## src/rtl/mmio_responder.sv

```systemverilog
// MMIO responder for the Riscv151 core: decodes loads/stores in the MMIO
// window and serves the UART (RX FIFO, one TX holding byte) plus the
// cycle and retired-instruction counters. Load data is registered so it
// arrives one cycle after re, matching the synchronous memories.
//
// Handshakes (tx_valid/tx_ready, rx_valid/rx_ready) are strict valid/ready:
// a transfer happens on a rising clk edge where both valid and ready are 1;
// valid never waits on ready, and ready here is derived only from registered
// state (tx_valid = holding full, rx_ready = !fifo full).
module mmio_responder #(
  parameter logic [3:0] MMIO_BASE = 4'h8,
  parameter int         RX_DEPTH  = 4
) (
  input  logic        clk,
  input  logic        rst,
  input  logic [31:0] addr,
  input  logic [31:0] wdata,
  input  logic [3:0]  wea,
  input  logic        re,
  input  logic        inst_retire,
  output logic [31:0] rdata,
  output logic [7:0]  tx_data,
  output logic        tx_valid,
  input  logic        tx_ready,
  input  logic [7:0]  rx_data,
  input  logic        rx_valid,
  output logic        rx_ready
);

  localparam int AW = $clog2(RX_DEPTH);
  localparam int CW = AW + 1;
  localparam logic [CW-1:0] RX_FULL_COUNT = CW'(RX_DEPTH);

  // Word index of each register (offset >> 2)
  localparam logic [5:0] IDX_STATUS = 6'h00;
  localparam logic [5:0] IDX_RX     = 6'h01;
  localparam logic [5:0] IDX_TX     = 6'h02;
  localparam logic [5:0] IDX_CYCLE  = 6'h04;
  localparam logic [5:0] IDX_INST   = 6'h05;
  localparam logic [5:0] IDX_CRST   = 6'h06;

  logic        sel;
  logic [5:0]  reg_idx;
  logic        load;
  logic        store;

  logic [7:0]    rx_mem [RX_DEPTH];
  logic [AW-1:0] rx_wr_ptr;
  logic [AW-1:0] rx_rd_ptr;
  logic [CW-1:0] rx_count;
  logic          rx_full;
  logic          rx_empty;
  logic          rx_push;
  logic          rx_pop;

  logic        tx_full;
  logic        tx_accept;
  logic        tx_done;

  logic [31:0] cycle_cnt;
  logic [31:0] inst_cnt;
  logic        cnt_clr;

  logic [31:0] rd_mux;

  // Upper offset bits, byte lane bits and store data above the byte are
  // intentionally ignored by this block.
  logic unused_bits;
  assign unused_bits = ^{addr[27:8], addr[1:0], wdata[31:8]};

  assign sel     = (addr[31:28] == MMIO_BASE);
  assign reg_idx = addr[7:2];
  assign load    = re & sel;
  assign store   = sel & (|wea);

  assign rx_full   = (rx_count == RX_FULL_COUNT);
  assign rx_empty  = (rx_count == '0);
  assign rx_ready  = !rx_full;
  assign rx_push   = rx_valid & !rx_full;
  assign rx_pop    = load & (reg_idx == IDX_RX) & !rx_empty;

  assign tx_valid  = tx_full;
  assign tx_accept = store & (reg_idx == IDX_TX) & !tx_full;
  assign tx_done   = tx_full & tx_ready;

  assign cnt_clr   = store & (reg_idx == IDX_CRST);

  // RX FIFO storage; contents need no reset since count gates visibility
  always_ff @(posedge clk) begin
    if (rx_push) rx_mem[rx_wr_ptr] <= rx_data;
  end

  // RX FIFO pointers and occupancy; pointers wrap naturally at power-of-two depth
  always_ff @(posedge clk or negedge rst) begin
    if (!rst) begin
      rx_wr_ptr <= '0;
      rx_rd_ptr <= '0;
      rx_count  <= '0;
    end else begin
      if (rx_push) rx_wr_ptr <= rx_wr_ptr + 1'b1;
      if (rx_pop)  rx_rd_ptr <= rx_rd_ptr + 1'b1;
      case ({rx_push, rx_pop})
        2'b10:   rx_count <= rx_count + 1'b1;
        2'b01:   rx_count <= rx_count - 1'b1;
        default: rx_count <= rx_count;
      endcase
    end
  end

  // TX holding register; a store only lands when the holder was empty at the edge
  always_ff @(posedge clk or negedge rst) begin
    if (!rst) begin
      tx_full <= 1'b0;
      tx_data <= 8'h00;
    end else if (tx_accept) begin
      tx_full <= 1'b1;
      tx_data <= wdata[7:0];
    end else if (tx_done) begin
      tx_full <= 1'b0;
    end
  end

  // Free-running counters; a counter-reset store beats any increment
  always_ff @(posedge clk or negedge rst) begin
    if (!rst) begin
      cycle_cnt <= '0;
      inst_cnt  <= '0;
    end else if (cnt_clr) begin
      cycle_cnt <= '0;
      inst_cnt  <= '0;
    end else begin
      cycle_cnt <= cycle_cnt + 32'd1;
      if (inst_retire) inst_cnt <= inst_cnt + 32'd1;
    end
  end

  // Read mux over pre-edge register values
  always_comb begin
    rd_mux = '0;
    case (reg_idx)
      IDX_STATUS: rd_mux = {30'b0, !rx_empty, !tx_full};
      IDX_RX:     rd_mux = rx_empty ? 32'h0 : {24'b0, rx_mem[rx_rd_ptr]};
      IDX_CYCLE:  rd_mux = cycle_cnt;
      IDX_INST:   rd_mux = inst_cnt;
      default:    rd_mux = '0;
    endcase
  end

  // Load data register: captured on every re edge, zero outside the window
  always_ff @(posedge clk or negedge rst) begin
    if (!rst) begin
      rdata <= '0;
    end else if (re) begin
      rdata <= sel ? rd_mux : 32'h0;
    end
  end

endmodule

```

## config.mk

```make
export PLATFORM = ihp-sg13g2
export DESIGN_NAME = mmio_responder
export DESIGN_NICKNAME = d
export VERILOG_FILES = /design/src/rtl/mmio_responder.sv
export SDC_FILE = /design/constraint.sdc
export NUM_CORES = 1
export LEC_CHECK = 0
export BUFFER_PORTS_ARGS = -buffer_cell sg13g2_buf_2
export CAP_MARGIN = 20
export CORE_MARGIN = 22
export CORE_UTILIZATION = 42
export CTS_BUF_LIST = sg13g2_buf_16
export DETAILED_ROUTE_END_ITERATION = 16
export REMOVE_ABC_BUFFERS = 1
export SYNTH_ARGS = -nofsm -noshare
export SYNTH_HDL_FRONTEND = slang
export SYNTH_SLANG_ARGS = --single-unit
```

## constraint.sdc

```tcl
create_clock -name clk -period 2 [get_ports clk]
set_input_delay 0.1 -clock clk [delete_from_list [all_inputs] [get_ports clk]]
set_output_delay 0.1 -clock clk [all_outputs]
set_load 0.01 [all_outputs]
```

## ihp-sg13g2_excerpts/config.mk

```make
# From ihp-sg13g2/config.mk (excerpt)
# The design's config.mk overrides what is set with ?=.
export DONT_USE_CELLS += \
sg13g2_lgcp_1 \
sg13g2_sighold \
sg13g2_slgcp_1 \
sg13g2_dfrbp_2
export MIN_ROUTING_LAYER    ?= Metal2
export MAX_ROUTING_LAYER    ?= Metal5
```

## ihp-sg13g2_excerpts/tech.lef

```lef
# From ihp-sg13g2/lef/sg13g2_tech.lef (excerpt)
LAYER Metal1
  TYPE ROUTING ;
  DIRECTION HORIZONTAL ;
  PITCH 0.42 ;
  WIDTH 0.16 ;
END Metal1
LAYER Metal2
  TYPE ROUTING ;
  DIRECTION VERTICAL ;
  PITCH 0.48 ;
  WIDTH 0.20 ;
END Metal2
LAYER Metal3
  TYPE ROUTING ;
  DIRECTION HORIZONTAL ;
  PITCH 0.42 ;
  WIDTH 0.20 ;
END Metal3
LAYER Metal4
  TYPE ROUTING ;
  DIRECTION VERTICAL ;
  PITCH 0.48 ;
  WIDTH 0.20 ;
END Metal4
LAYER Metal5
  TYPE ROUTING ;
  DIRECTION HORIZONTAL ;
  PITCH 0.42 ;
  WIDTH 0.20 ;
END Metal5
# From ihp-sg13g2/lef/sg13g2_stdcell.lef (excerpt)
SITE CoreSite
  CLASS CORE ;
  SIZE 0.48 BY 3.78 ;
END CoreSite
```

## ihp-sg13g2_excerpts/setRC.tcl

```tcl
# From ihp-sg13g2/setRC.tcl (excerpt)
# kohm/um and pF/um, for estimates until the routed wires are extracted.
set_layer_rc -layer Metal2 -resistance 2.53519E-03 -capacitance 1.69121E-04
set_layer_rc -layer Metal3 -resistance 1.54329E-03 -capacitance 1.82832E-04
set_layer_rc -layer Metal4 -resistance 6.31424E-04 -capacitance 1.66454E-04
set_layer_rc -layer Metal5 -resistance 6.84051E-04 -capacitance 8.57431E-05
set_wire_rc -signal -resistance 2.07259E-03 -capacitance 1.73072E-04
set_wire_rc -clock -resistance 2.48603E-03 -capacitance 1.44812E-04
```

## ihp-sg13g2_excerpts/cells.lib

```liberty
/* Excerpt of the cell library that the flow read, with its values unchanged. It holds, for a
   selection of cell families, the type with the most instances after synthesis (run 1). Some cells
   of the worst setup path after layout (run 1) are included. Some of that path's arcs have their
   delay table, with only the index points near the path's slews and loads. Further tables are
   examples, with their first few index points only. Everything else is left out. */
/* ihp-sg13g2/lib/sg13g2_stdcell_typ_1p20V_25C.lib */
library (sg13g2_stdcell_typ_1p20V_25C) {
  delay_model : table_lookup;
  capacitive_load_unit (1,pf);
  leakage_power_unit : "1pW";
  time_unit : "1ns";
  voltage_unit : "1V";
  nom_temperature : 25;
  nom_voltage : 1.2;
  operating_conditions (sg13g2_stdcell_typ_1p20V_25C) {
    process : 1;
    temperature : 25;
    voltage : 1.2;
  }
  power_lut_template (POWER_7x7ds1) {
    variable_1 : input_transition_time;
    variable_2 : total_output_net_capacitance;
  }
  lu_table_template (TIMING_DELAY_7x7ds1) {
    variable_1 : input_net_transition;
    variable_2 : total_output_net_capacitance;
  }
  power_lut_template (passive_POWER_7x1ds1) {
    variable_1 : input_transition_time;
  }
  cell (sg13g2_buf_1) {
    area : 7.2576;
    pin (X) {
      direction : "output";
      function : "A";
      max_capacitance : 0.3;
      timing () {
        related_pin : "A";
        timing_sense : positive_unate;
        timing_type : combinational;
        cell_fall (TIMING_DELAY_7x7ds1) {
          index_1 ("0.0186, 0.0966, 0.174, 0.3294");
          index_2 ("0.039, 0.0648");
          values ( \
            "0.142774, 0.200168", \
            "0.177085, 0.234525", \
            "0.198522, 0.256115", \
            "0.229552, 0.287209" \
          );
        }
      }
    }
    pin (A) {
      direction : "input";
      capacitance : 0.00226339;
      rise_capacitance : 0.00229273;
      fall_capacitance : 0.00223405;
    }
  }
  cell (sg13g2_dfrbpq_1) {
    area : 48.9888;
    cell_leakage_power : 510.516;
    pin (Q) {
      direction : "output";
      function : "IQ";
      max_capacitance : 0.3;
    }
    pin (CLK) {
      direction : "input";
      capacitance : 0.00276968;
      rise_capacitance : 0.00296935;
      fall_capacitance : 0.00253673;
      internal_power () {
        rise_power (passive_POWER_7x1ds1) {
          index_1 ("0.0186, 0.0966");
          values ( \
            "0.0110468, 0.0106605" \
          );
        }
      }
    }
    pin (D) {
      direction : "input";
      capacitance : 0.00141962;
      rise_capacitance : 0.00140953;
      fall_capacitance : 0.00142972;
    }
    pin (RESET_B) {
      direction : "input";
      capacitance : 0.00508666;
      rise_capacitance : 0.00509659;
      fall_capacitance : 0.00507838;
    }
    ff (IQ,IQN) {
      clear : "RESET_B'";
      clocked_on : "CLK";
      next_state : "D";
    }
  }
  cell (sg13g2_nand2_1) {
    area : 7.2576;
    cell_leakage_power : 81.2456;
    pin (Y) {
      direction : "output";
      function : "!(A*B)";
      max_capacitance : 0.3;
    }
    pin (A) {
      direction : "input";
      capacitance : 0.00288593;
      rise_capacitance : 0.00292764;
      fall_capacitance : 0.00284422;
    }
    pin (B) {
      direction : "input";
      capacitance : 0.00297812;
      rise_capacitance : 0.00309603;
      fall_capacitance : 0.0028602;
    }
  }
  cell (sg13g2_nand4_1) {
    area : 10.8864;
    pin (Y) {
      direction : "output";
      function : "!(A*B*C*D)";
      max_capacitance : 0.3;
      timing () {
        related_pin : "D";
        timing_sense : negative_unate;
        timing_type : combinational;
        cell_fall (TIMING_DELAY_7x7ds1) {
          index_1 ("0.0186, 0.0966, 0.174");
          index_2 ("0.001, 0.0234");
          values ( \
            "0.0829563, 0.26089", \
            "0.108794, 0.289985", \
            "0.1265, 0.313436" \
          );
        }
      }
    }
    pin (A) {
      direction : "input";
      capacitance : 0.00287103;
      rise_capacitance : 0.00290247;
      fall_capacitance : 0.00283958;
    }
    pin (B) {
      direction : "input";
      capacitance : 0.00301034;
      rise_capacitance : 0.00310698;
      fall_capacitance : 0.00291369;
    }
    pin (C) {
      direction : "input";
      capacitance : 0.00302907;
      rise_capacitance : 0.00313842;
      fall_capacitance : 0.00291972;
    }
    pin (D) {
      direction : "input";
      capacitance : 0.00299934;
      rise_capacitance : 0.00312127;
      fall_capacitance : 0.00287742;
    }
  }
  cell (sg13g2_nor2_1) {
    area : 7.2576;
    cell_leakage_power : 82.9235;
    pin (Y) {
      direction : "output";
      function : "!(A+B)";
      max_capacitance : 0.3;
      timing () {
        related_pin : "B";
        timing_sense : negative_unate;
        timing_type : combinational;
        cell_fall (TIMING_DELAY_7x7ds1) {
          index_1 ("0.0186, 0.0966");
          index_2 ("0.001, 0.0234");
          values ( \
            "0.0219387, 0.0737406", \
            "0.0431965, 0.119781" \
          );
        }
      }
      internal_power () {
        related_pin : "B";
        rise_power (POWER_7x7ds1) {
          index_1 ("0.0186, 0.0966, 0.174");
          index_2 ("0.001, 0.0234");
          values ( \
            "0.00214703, 0.00254861", \
            "0.00206685, 0.00230515", \
            "0.00221496, 0.00228389" \
          );
        }
      }
    }
    pin (A) {
      direction : "input";
      capacitance : 0.00304068;
      rise_capacitance : 0.00301218;
      fall_capacitance : 0.00306918;
    }
    pin (B) {
      direction : "input";
      capacitance : 0.00291906;
      rise_capacitance : 0.00299277;
      fall_capacitance : 0.00284534;
    }
  }
  cell (sg13g2_or4_1) {
    area : 14.5152;
    pin (X) {
      direction : "output";
      function : "(A+B+C+D)";
      max_capacitance : 0.3;
      timing () {
        related_pin : "A";
        timing_sense : positive_unate;
        timing_type : combinational;
        cell_fall (TIMING_DELAY_7x7ds1) {
          index_1 ("0.174, 0.3294, 0.6408");
          index_2 ("0.001, 0.0234, 0.039");
          values ( \
            "0.231399, 0.318971, 0.360401", \
            "0.259576, 0.349301, 0.391453", \
            "0.297874, 0.392412, 0.436033" \
          );
        }
      }
    }
    pin (A) {
      direction : "input";
      capacitance : 0.00258785;
      rise_capacitance : 0.00260102;
      fall_capacitance : 0.00257468;
    }
    pin (B) {
      direction : "input";
      capacitance : 0.00249715;
      rise_capacitance : 0.00253225;
      fall_capacitance : 0.00246206;
    }
    pin (C) {
      direction : "input";
      capacitance : 0.00246439;
      rise_capacitance : 0.00251537;
      fall_capacitance : 0.00241342;
    }
    pin (D) {
      direction : "input";
      capacitance : 0.00238229;
      rise_capacitance : 0.00248657;
      fall_capacitance : 0.00227801;
    }
  }
}
```

# --- After elaboration in Yosys (flattened, before gate mapping) ---
# Memory sizes are Yosys's and may differ from the RTL's.
# Index checks and enable logic that the tools add are counted.
# Widths: inputs -> output; s select.
classes:
  addsub: 6
  n_eq_ne: 9
  muxes: 11
  bitwise_logic: 9
  reduce_logical: 9
op_table:
  columns: ["cell", "count"]
  rows:
  - ["$mux 32", 4]
  - ["$pmux 32 s4", 1]
  - ["$add 32x1->32 const B", 2]
  - ["$eq 6x3->1 const B", 3]
  - ["$and 1x1->1", 9]
  - ["$mux 8", 1]
  - ["$eq 6x1->1 const B", 1]
  - ["$eq 6x2->1 const B", 1]
  - ["$logic_not 6->1", 1]
  - ["$pmux 3 s2", 1]
  - ["$reduce_bool 2->1", 3]
  - ["$add 2x1->2 const B", 2]
  - ["$eq 4x4->1 const B", 1]
  - ["$mux 1", 4]
  - ["$reduce_or 4->1", 1]
  - ["$add 3x1->3 const B", 1]
  - ["$eq 3x3->1 const B", 1]
  - ["$logic_not 1->1", 3]
  - ["$logic_not 3->1", 1]
  - ["$sub 3x1->3 const B", 1]
  - ["$eq 2x1->1 const B", 1]
  - ["$eq 2x2->1 const B", 1]
word_totals:
  reg_bits: 112
  mem_bits_rw: 32
  in_bits: 82
  out_inout_bits: 42
  elab_cells: 53
  memories: 1
memory_table:
  columns: ["name", "depth", "word_bits", "read_ports", "rd_clocked_by_memory_dff", "wr", "line_no", "rtl"]
  rows:
  - ["rx_mem", 4, 8, 1, 0, 1, "47", "logic [7:0] rx_mem [RX_DEPTH];"]

# --- Logic depth before layout (Yosys ltp) ---
# Gate-level depths: netlist (run 1).
logic_depth:
  depth_word: 6
  ltp_mapped: 9
  ltp_nobuf: 5

# --- Worst setup path before layout (run 1) ---
# OpenSTA, ideal clock, no wires.
synth_path:
  kind: "flip-flop to flip-flop"
  from: "register cycle_cnt[0]"
  to: "register cycle_cnt[26]"
  setup_ps: 124
  t_arrival_ps: 1175
  t_required_ps: 1876
  path_slack_ps: 702
  stages_incl_launch_ff: 10
  n_path_buf: 4
  period_less_slack_ps: 1298
  path_cell_list: "dfrbpq_1 buf_8 nand4_1 buf_4 or4_1 buf_4 buf_4 nor4_1 xnor2_1 nor2_1"
synth_between:
  elab_chain_len: 2
synth_rtl:
  columns: ["item", "line_no", "rtl"]
  rows:
  - ["start: declaration", "60", "logic [31:0] cycle_cnt;"]
  - ["start signal: assignment", "132", "cycle_cnt <= cycle_cnt + 32'd1;"]
  - ["$add 32x1->32", "132", null]
  - ["$mux 32", "128", "end else if (cnt_clr) begin"]
# Every way passes these cells.
# A chain may end at the register's enable or synchronous reset.

# --- Worst setup path in the final report (run 1) ---
layout_path:
  from: "register cycle_cnt[0]"
  to: "register cycle_cnt[19]"
# Same word-level chain as after synthesis.

# --- Cells and area after synthesis (run 1), for the excerpt's cell types ---
synth_cells_by_type:
  columns: ["cell_type", "count", "area_um2"]
  rows:
  - ["dfrbpq_1", 144, 7054.4]
  - ["nor2_1", 66, 479.0]
  - ["nand2_1", 54, 391.9]
  - ["buf_1", 42, 304.8]
  - ["nand4_1", 17, 185.1]
  - ["or4_1", 3, 43.5]
  - ["other types (28)", 313, 4030.6]
  - ["all cells", 639, 12489.3]

# --- Slew, load and delay along the final worst setup path (run 1) ---
# With extracted wires. A load is pins plus wire; the timer also models wire resistance, so a delay can differ from the table's value at that load.
layout_launch:
  kind: "flip-flop to flip-flop"
  launch_clk_at_ns: 0.2804
layout_path_arcs:
  columns: ["cell_type", "pins", "edges", "input_wire_delay_ns", "input_slew_ns", "fanout", "output_load_pF", "arc_delay_ns"]
  rows:
  - ["dfrbpq_1", "CLK->Q", "rise->rise", 0.0000, 0.0203, 6, 0.0283, 0.2359]
  - ["nand4_1", "D->Y", "rise->fall", 0.0001, 0.1205, 3, 0.0187, 0.2586]
  - ["or4_1", "A->X", "fall->fall", 0.0003, 0.2328, 4, 0.0301, 0.3477]
  - ["buf_1", "A->X", "fall->fall", 0.0007, 0.1243, 7, 0.0397, 0.1859]
  - ["nor3_1", "A->Y", "fall->rise", 0.0003, 0.1282, 1, 0.0113, 0.2018]
  - ["xnor2_1", "B->Y", "rise->rise", 0.0002, 0.1803, 1, 0.0050, 0.1352]
  - ["nor2_1", "B->Y", "rise->fall", 0.0000, 0.0946, 1, 0.0065, 0.0612]
layout_path_end:
  t_arrival_ns: 1.7084
  t_required_ns: 2.1600
  path_slack_ns: 0.4515

==> results of run 1 <==
## path summary, 6_finish.rpt
path,startpoint,end,slack [ns],cells past startpoint
setup / recovery,cycle_cnt[0],cycle_cnt[19],0.45,6
hold / removal,rst,rdata[16],0.03,1
setup reg to reg,cycle_cnt[0],cycle_cnt[19],0.45,6
hold reg to reg,rdata[23],rdata[23],0.28,2
max in group asynchronous,rst,cycle_cnt[12],1.34,4
min in group clk,inst_retire,inst_cnt[0],0.03,3
## power breakdown
part | internal (mW) | switching [mW]
Clock | 3.57 | 1.23
Sequential | 4.59 | 0.267
Combinational | 0.491 | 0.337
Total | 8.65 | 1.83
## Yosys cell counts (12+ instances only)
cell type and count:
nand4_1 17, nand2_1 54, xnor2_1 36, nand3_1 23
a21oi_1 12, xor2_1 29, mux2_1 44, inv_1 18
nor2_1 66, dfrbpq_1 144, o21ai_1 36, buf_1 42
a22oi_1 26
## worst register-to-register path, stage delays in order (launching register included)
cell	delay, ns
dfrbpq_1	0.24
nand4_1	0.26
or4_1	0.35
buf_1	0.19
nor3_1	0.20
xnor2_1	0.14
nor2_1	0.06
## sequential cells by signal (all words and copies together) (netlist names)
signal / cells
rdata: 32
rx_mem: 32
tx_data: 8
tx_valid: 1
rx_rd_ptr: 2
cycle_cnt: 32
inst_cnt: 32
rx_count: 3
rx_wr_ptr: 2
## cells by family after synthesis
group | count (synthesis)
AOI/OAI and AO/OA | 85
xor gates and xnor gates | 65
buffers and inverters | 69
DFF | 144
muxes | 52
other | 1
and+or+nand+nor | 223
## final cells by class
type / count / area (µm²) / share of cell area
clock buffers: 49 / 2220 / 0.139
clock inverters: 16 / 87.1 / 0.00547
inverters: 18 / 98.0 / 0.00615
multi-input cells: 425 / 4910 / 0.308
flip-flops and latches: 144 / 7050 / 0.443
tie cells: 32 / 232 / 0.0146
repair buffers: 151 / 1330 / 0.0832
## metrics by stage
step	power (mW)	instance area (µm²)	setup WS, ns
finish	10.5	15900	0.452
global route	10.8	15900	0.385
CTS	10.5	15900	0.471
detailed placement	5.70	13500	0.469
global placement	5.64	13500	0.488
floorplan	5.41	12300	0.479
## layer usage
layer / routed length [µm] / global-route usage / share of wire
Metal2: 13100 / 0.173 / 0.57
Metal5: 0 / 0 / 0
Metal4: 304 / 0 / 0.013
Metal3: 9500 / 0.0992 / 0.42
==> run_results.csv, run 1 <==
group,metric,value,unit
power,leakage,967,nW
worst_setup_path,worst_setup_path_end_kind,"flip-flop",
layout,layout.nets,903,
clock_network,cts_tree,"done",
clock_network,clkTransAtPathRegs,0.02,ns
die,dieArea,46900,µm²
min_path,hold_class,"in2async",
placed_design,gp_congestion,0.504,
placed_design,dp_hpwl,17.2,mm
synthesis,yosysTopAreaCell,"dfrbpq_1",
outcome,violations,"fanout limit",
timing,fin_skew,0.00882,ns
timing,slew_headroom,0.833,
worst_setup_path,worst-path-buf-inv,1,
timing,fin_hold_ws,0.0302,ns
routing,ant_nets,0,
timing,fin_crit_sh,0.774,
routing,vias,5057,
synthesis,ys.flop_type,"dfrbpq_1",
worst_setup_path,crit_path_cell_trace,"nand4_1 -> or4_1 -> buf_1 -> nor3_1 -> xnor2_1 -> nor2_1",
timing,fmax,646,MHz
clock_network,clock_latency,0.29,ns
synthesis,synth_comb_area_leader,"simple AND/OR/NAND/NOR gates",
worst_setup_path,worst-setup-path-type,"reg2reg",
worst_setup_path,cpPeakStageDelay,0.35,ns
global_routing,overflow,0,
synthesis,ys_seq_area_frac,0.565,
layout,final_common_cell,"dfrbpq_1",
synthesis,muxShareOfSynthArea,0.0883,
die,core_area,29300,µm²
routing,drt_iter0_markers,221,
clock_network,htreeDepth,5,
worst_setup_path,cp.arrival,1.71,ns
synthesis,synth_compound_area_frac,0.0699,
power,peakVddDrop,16400,µV
worst_setup_path,critPathTopFamily,"simple AND/OR/NAND/NOR gates",
layout,area_growth,27.6,%
clock_network,cts_resized,0,
synthesis,syn_area,12500,µm²
worst_setup_path,critPathSlowestCell,"or4_1",
synthesis,synth_top_area_share,0.565,
clock_network,cts_buffers,49,
global_routing,grt_pass1_wl,36.0,mm
routing,first_pass_iters,4,
layout,diodes,0,
global_routing,grt_pass1_vias,5316,
die,initial_core_util,0.426,
synthesis,synth_cell_types,34,
clock_network,root_buffer,"buf_16",
timing,setup_viol,0,
flow_run,maxCapViolations,0,
worst_setup_path,critical_path.startpoint_type,"flip-flop",
synthesis,synth_area_per_cell,19.5,µm²
global_routing,antenna_found_initial,0,
clock_network,cts_buffer_depth,3,
synthesis,yosys.area_share.simple,0.160,
routing,drcViolationCount,0,
routing,routed_via_density,6.06,
timing,grt_setup_unrepaired,"false",
timing,drv_fanout,1,
worst_setup_path,cp.required,2.16,ns
synthesis,ys_ff_latch,144,
die,n_tap_cell,0,
timing,finalSetupTns,0,ns
clock_network,cts_sinks,144,
placed_design,port_buffers,77,
global_routing,grt_start_max_net_pins,17,
worst_setup_path,worstPathMaxFanout,7,
layout,fin_util,0.544,
die,die_h,216,µm
global_routing,gr-usage-all-layers,0.0658,
routing,wl,22.9,mm
outcome,outcome,"finished, violations left",
layout,fillers,1525,
layout,layout_common_cells,"dfrbpq_1 (144), buf_2 (82), nor2_1 (66)",
clock_network,postCtsSetupBuffers,0,
timing,worst-slew-pin-transition,0.418,ns
timing,slew_viol_final,0,
power,p_per_area,658,nW/µm²
die,io_pins,124,
synthesis,netlist_instances,639,
synthesis,synth_top_cells_by_area,"dfrbpq_1 (56%), mux2_1 (6.4%), xnor2_1 (4.2%), nor2_1 (3.8%), xor2_1 (3.4%)",
die,core.rowCount,45,
layout,drive_gt1_frac,0.163,
synthesis,synth_xor_area_frac,0.0755,
synthesis,yosysWarnings,1,
routing,post_drt_wl_per_cell,27.4,µm
timing,timing_hold_violations_final,0,
clock_network,cts_hold_buf,9,
layout,final_cell_count_no_fill,835,
placed_design,dp_cells,761,
die,die_w,216,µm
timing,fin_crit,1.55,ns
Power figures use the tool's default switching activity.
==> run 2, diff against run 1 <==
==> constraint.sdc (replaced) <==
create_clock -name clk -period 1.6 [get_ports clk]
set_input_delay 0.08 -clock clk [delete_from_list [all_inputs] [get_ports clk]]
set_output_delay 0.08 -clock clk [all_outputs]
set_load 0.01 [all_outputs]
==> run 2 against run 1 <==
  * Global-route usage is 0.24 points higher
  * Count of clock-buffer cells in the layout stayed put
  * The flow still finishes with violations (fanout limit)
  * Routed wire length is 2.4% higher
==> run_results.csv, run 2 (synthesis gave the netlist of run 1 again) <==
group,metric,value,unit
worst_setup_path,rr_worst_depth,4,
routing,ant_nets,0,
power,power,13.1,mW
global_routing,antenna_found_initial,0,
clock_network,root_buffer,"buf_16",
worst_setup_path,r2r-start,"rx_count[0]",
worst_setup_path,rrSetupSlack,0.15,ns
routing,wl,23.4,mm
global_routing,metal3_usage,0.100,
power,power.internal,10.8,mW
routing,routed_via_density,6.13,
global_routing,grtUsagemetal4,0.000563,
power,p_per_area,814,nW/µm²
clock_network,clkTransAtPathRegs,0.02,ns
timing,fin_skew,0.00592,ns
clock_network,cts_buffers,49,
routing,first_pass_iters,4,
worst_setup_path,critical_path.startpoint_type,"flip-flop",
timing,setup_viol,0,
global_routing,busiest_layer,"Metal2",
worst_setup_path,worst_setup_path_end_kind,"flip-flop",
layout,regArea,7050,µm²
timing,finalSetupTns,0,ns
clock_network,cts_resized,0,
die,initial_core_util,0.426,
layout,layout.nets,916,
routing,drcViolationCount,0,
global_routing,gr-usage-all-layers,0.0682,
timing,grt_setup_unrepaired,"false",
layout,diodes,0,
timing,timing_hold_violations_final,0,
power,combPwrFrac,0.082,
placed_design,gp_congestion,0.507,
die,n_tap_cell,0,
die,core.rowCount,45,
power,pwr-share-seq,0.462,
die,core_area,29300,µm²
die,dieArea,46900,µm²
timing,slew_headroom,0.754,
timing,fin_crit,1.45,ns
power,pwr-share-clk,0.457,
placed_design,port_buffers,77,
layout,multi_input_area,4910,µm²
clock_network,cts_tree,"done",
clock_network,htreeDepth,5,
timing,fin_hold_ws,0.0219,ns
worst_setup_path,cp.arrival,1.61,ns
die,die_h,216,µm
worst_setup_path,r2r-end,"rx_mem[2][5]",
power,leakage,959,nW
global_routing,grt_start_max_net_pins,17,
min_path,hold_end,"rx_mem[2][3]",
timing,worst-slew-pin-transition,0.617,ns
global_routing,overflow,0,
min_path,hold_class,"in2reg",
routing,drt_iter0_markers,292,
layout,final_common_cell,"dfrbpq_1",
power,swShare,0.176,
placed_design,dpl_worst_slack,0.107,ns
min_path,hp-start,"rx_data[3]",
layout,fillers,1508,
layout,area_growth,29.2,%
outcome,outcome,"finished, violations left",
global_routing,grt_pass1_wl,37.3,mm
timing,fin_crit_sh,0.909,
layout,layout_common_cells,"dfrbpq_1 (144), buf_2 (86), nor2_1 (66)",
min_path,whs_path_depth,2,
timing,fin_ws,0.146,ns
die,die_w,216,µm
power,p_sw,2.32,mW
clock_network,cts_buffer_depth,3,
clock_network,clock_latency,0.29,ns
clock_network,cts_sinks,144,
worst_setup_path,worst-setup-path-type,"reg2reg",
timing,slew_viol_final,0,
layout,drive_gt1_frac,0.169,
flow_run,maxCapViolations,0,
timing,fmax,688,MHz
outcome,violations,"fanout limit",
routing,post_drt_wl_per_cell,27.6,µm
placed_design,dp_hpwl,17.7,mm
global_routing,grt_pass1_vias,5426,
global_routing,use_metal2,0.182,
power,peakVddDrop,7270,µV
worst_setup_path,worstPathMaxFanout,8,
routing,vias,5194,
timing,drv_fanout,1,
worst_setup_path,cp.required,1.76,ns
clock_network,postCtsSetupBuffers,0,
die,io_pins,124,
layout,fin_util,0.551,
[run 2: cell count changes in the layout (fill, tap and decap cells not counted), sizes merged]
cell,before,now
buf,191,196
dlygate4sd3,9,17
[run 2: worst max-delay path, stage by stage, from the launching register on]
cell and delay [ns]:
dfrbpq_1 0.25, nor2_1 0.10, a21oi_2 0.17, nand3b_1 0.55, mux2_1 0.25
[run 2: timing repair]
item,CTS,global route
endpoints found under the setup margin,0,1
hold endpoints to repair,25,0
hold buffers,17,0
[run 2: layout make-up]
cell class / instances / share of cell area
inverters: 18 / 0.00607
repair buffers: 164 / 0.0949
flip-flops and latches: 144 / 0.437
clock inverters: 16 / 0.00540
multi-input cells: 425 / 0.304
clock buffers: 49 / 0.138
tie cells: 32 / 0.0144
[run 2: power by group through the flow]
stage	registers (mW)	clock network, mW	logic [mW]
2_1_floorplan	5.99	0	0.766
4_1_cts	6.07	6.06	1.09
5_1_grt	6.12	6.23	1.19
3_3_place_gp	6.05	0	1.00
3_5_place_dp	6.09	0	1.05
6_report	6.07	6.00	1.07
[run 2: how the worst max path moves through the flow]
stage,from,cells after the start,to
after global routing,cycle_cnt[2],8,cycle_cnt[18]
final,rx_count[0],4,rx_mem[2][5]
after global placement,cycle_cnt[2],8,cycle_cnt[19]
after CTS,cycle_cnt[2],8,cycle_cnt[18]
after detailed placement,cycle_cnt[2],8,cycle_cnt[18]
after floorplan,cycle_cnt[0],5,cycle_cnt[31]
[run 2: per-stage QoR]
stage                     instance area, µm²  std cells
after global placement                 13600        766
after global routing                   16100        848
after floorplan                        12300        619
after detailed placement               13600        766
final                                  16100        848
after CTS                              16100        848
[run 2: per-layer routing]
layer   wire length [µm]  vias to the layer above
Metal4               589                        0
Metal1                 -                     2725
Metal5                 0                        -
Metal3              9620                      117
Metal2             13200                     2352
==> run 3, diff against run 2 <==
--- a/config.mk
+++ b/config.mk
@@ -7,6 +7,7 @@
 export LEC_CHECK = 0
 export BUFFER_PORTS_ARGS = -buffer_cell sg13g2_buf_2
 export CAP_MARGIN = 20
+export CORE_ASPECT_RATIO = 1.2
 export CORE_MARGIN = 22
 export CORE_UTILIZATION = 42
 export CTS_BUF_LIST = sg13g2_buf_16
==> run 3 against run 2 <==
  * The run still ends with fanout limit unresolved
  * Critical path depth increased by 1
  * Register-to-register slack improved by 0.03 ns
  * Flip-flop and latch count is the same
  * Final cell count is 0.35% lower
  * Fmax up 2.0%
==> run_results.csv, run 3 (synthesis gave the netlist of run 1 again) <==
group,metric,value,unit
layout,diodes,0,
clock_network,cts_sinks,144,
timing,timing_hold_violations_final,0,
routing,wl,23.3,mm
clock_network,postCtsSetupBuffers,0,
worst_setup_path,crit_path_cell_trace,"nand4_1 -> or4_1 -> nor4_2 -> nand3_1 -> a21oi_1",
layout,area_growth,28.8,%
clock_network,cts_buffer_depth,3,
timing,fin_ws,0.174,ns
die,io_pins,124,
worst_setup_path,critPathSlowestCell,"or4_1",
timing,fin_crit_sh,0.891,
timing,drv_fanout,1,
placed_design,dpl_worst_slack,0.138,ns
worst_setup_path,worst_setup_path_end_kind,"flip-flop",
worst_setup_path,cp.arrival,1.58,ns
placed_design,place_area,13500,µm²
routing,dr_wl_metal3,9.67,mm
clock_network,cts_tree,"done",
layout,fillers,1502,
timing,grt_setup_unrepaired,"false",
timing,worst-slew-pin-transition,0.589,ns
power,power,13.1,mW
clock_network,clock_latency,0.29,ns
timing,setup_viol,0,
die,core.rowCount,49,
die,dieArea,46900,µm²
global_routing,grt_start_max_net_pins,17,
worst_setup_path,critical_path.startpoint_type,"flip-flop",
flow_run,maxCapViolations,0,
layout,drive_gt1_frac,0.166,
layout,multi_input_area,4910,µm²
worst_setup_path,worstPathMaxFanout,6,
worst_setup_path,worst-setup-path-type,"reg2reg",
global_routing,grt_pass1_vias,5477,
worst_setup_path,r2r-start,"cycle_cnt[0]",
timing,slew_headroom,0.765,
die,die_h,233,µm
timing,finalSetupTns,0,ns
routing,drt_iter0_markers,214,
routing,ant_nets,0,
global_routing,antenna_found_initial,0,
power,peakVddDrop,10800,µV
clock_network,clkTransAtPathRegs,0.02,ns
worst_setup_path,cpPeakStageDelay,0.31,ns
placed_design,dp_hpwl,17.4,mm
die,core_area,29100,µm²
die,initial_core_util,0.430,
outcome,violations,"fanout limit",
power,p_per_area,815,nW/µm²
clock_network,htreeDepth,5,
routing,dr_wl_metal4,548,µm
timing,fin_hold_ws,0.0135,ns
die,n_tap_cell,0,
layout,regArea,7050,µm²
outcome,outcome,"finished, violations left",
layout,final_common_cell,"dfrbpq_1",
routing,vias,5137,
routing,post_drt_wl_per_cell,27.5,µm
power,leakage,944,nW
global_routing,gr-usage-all-layers,0.0679,
layout,fin_area,16100,µm²
routing,first_pass_iters,4,
timing,fin_crit,1.43,ns
clock_network,root_buffer,"buf_16",
timing,fin_skew,0.00343,ns
layout,layout.nets,913,
worst_setup_path,crit_path_start,"cycle_cnt[0]",
timing,slew_viol_final,0,
worst_setup_path,cp.required,1.75,ns
global_routing,overflow,0,
placed_design,port_buffers,77,
global_routing,grt_pass1_wl,36.4,mm
routing,drcViolationCount,0,
layout,layout_common_cells,"dfrbpq_1 (144), buf_2 (85), nor2_1 (66)",
die,die_w,201,µm
routing,routed_via_density,6.08,
clock_network,cts_buffers,49,
placed_design,gp_congestion,0.516,
min_path,hp-start,"inst_retire",
routing,wl_metal2,13.1,mm
timing,fmax,702,MHz
worst_setup_path,critPathTopFamily,"simple AND/OR/NAND/NOR gates",
min_path,hold_class,"in2reg",
worst_setup_path,worst-path-buf-inv,0,
[run 3: worst min-delay path: cells and delay by family]
| kind | cells | cell delay, ns |
|---|---|---|
| xor gates and xnor gates | 1 | 0.07 |
| buffers and inverters | 1 | 0.08 |
| and+or+nand+nor | 1 | 0.03 |
[run 3: cell type report]
cell class | instances | share of cell area
Sequential cell | 144 | 0.439
Timing Repair Buffer | 161 | 0.0917
Tie cell | 32 | 0.0144
Multi-Input combinational cell | 425 | 0.306
Inverter | 18 | 0.00609
Clock buffer | 49 | 0.138
Clock inverter | 16 | 0.00542
[run 3: what timing repair did]
action                                 CTS  global route
gates resized for setup                  0             0
hold buffers                            16             0
endpoints found under the hold margin   27             0
[run 3: where the power goes]
group | total [mW] | internal (mW) | switching (mW)
Clock | 5.98 | 4.46 | 1.52
Combinational | 1.06 | 0.627 | 0.435
Sequential | 6.07 | 5.73 | 0.334
Total | 13.1 | 10.8 | 2.29
[run 3: through the flow]
step                 util  instances
finish              0.553        845
global route        0.553        845
CTS                 0.553        845
detailed placement  0.465        764
global placement    0.465        764
floorplan               -        619
[run 3: worst paths after layout]
| kind | endpoint | slack [ns] | depth (start not counted) |
|---|---|---|---|
| max reg2reg | cycle_cnt[31] | 0.17 | 5 |
| min | inst_cnt[0] | 0.01 | 3 |
| max in group asynchronous | cycle_cnt[12] | 1.02 | 3 |
| min in group asynchronous | rdata[21] | 0.06 | 1 |
| max | cycle_cnt[31] | 0.17 | 5 |
| min reg2reg | rdata[23] | 0.29 | 2 |
[run 3: layer usage]
| layer | track usage | vias to the layer above | part of all wire |
|---|---|---|---|
| Metal5 | 0 | - | 0 |
| Metal4 | 0.00103 | 0 | 0.024 |
| Metal3 | 0.102 | 91 | 0.42 |
| Metal2 | 0.176 | 2334 | 0.56 |
| Metal1 | - | 2712 | - |
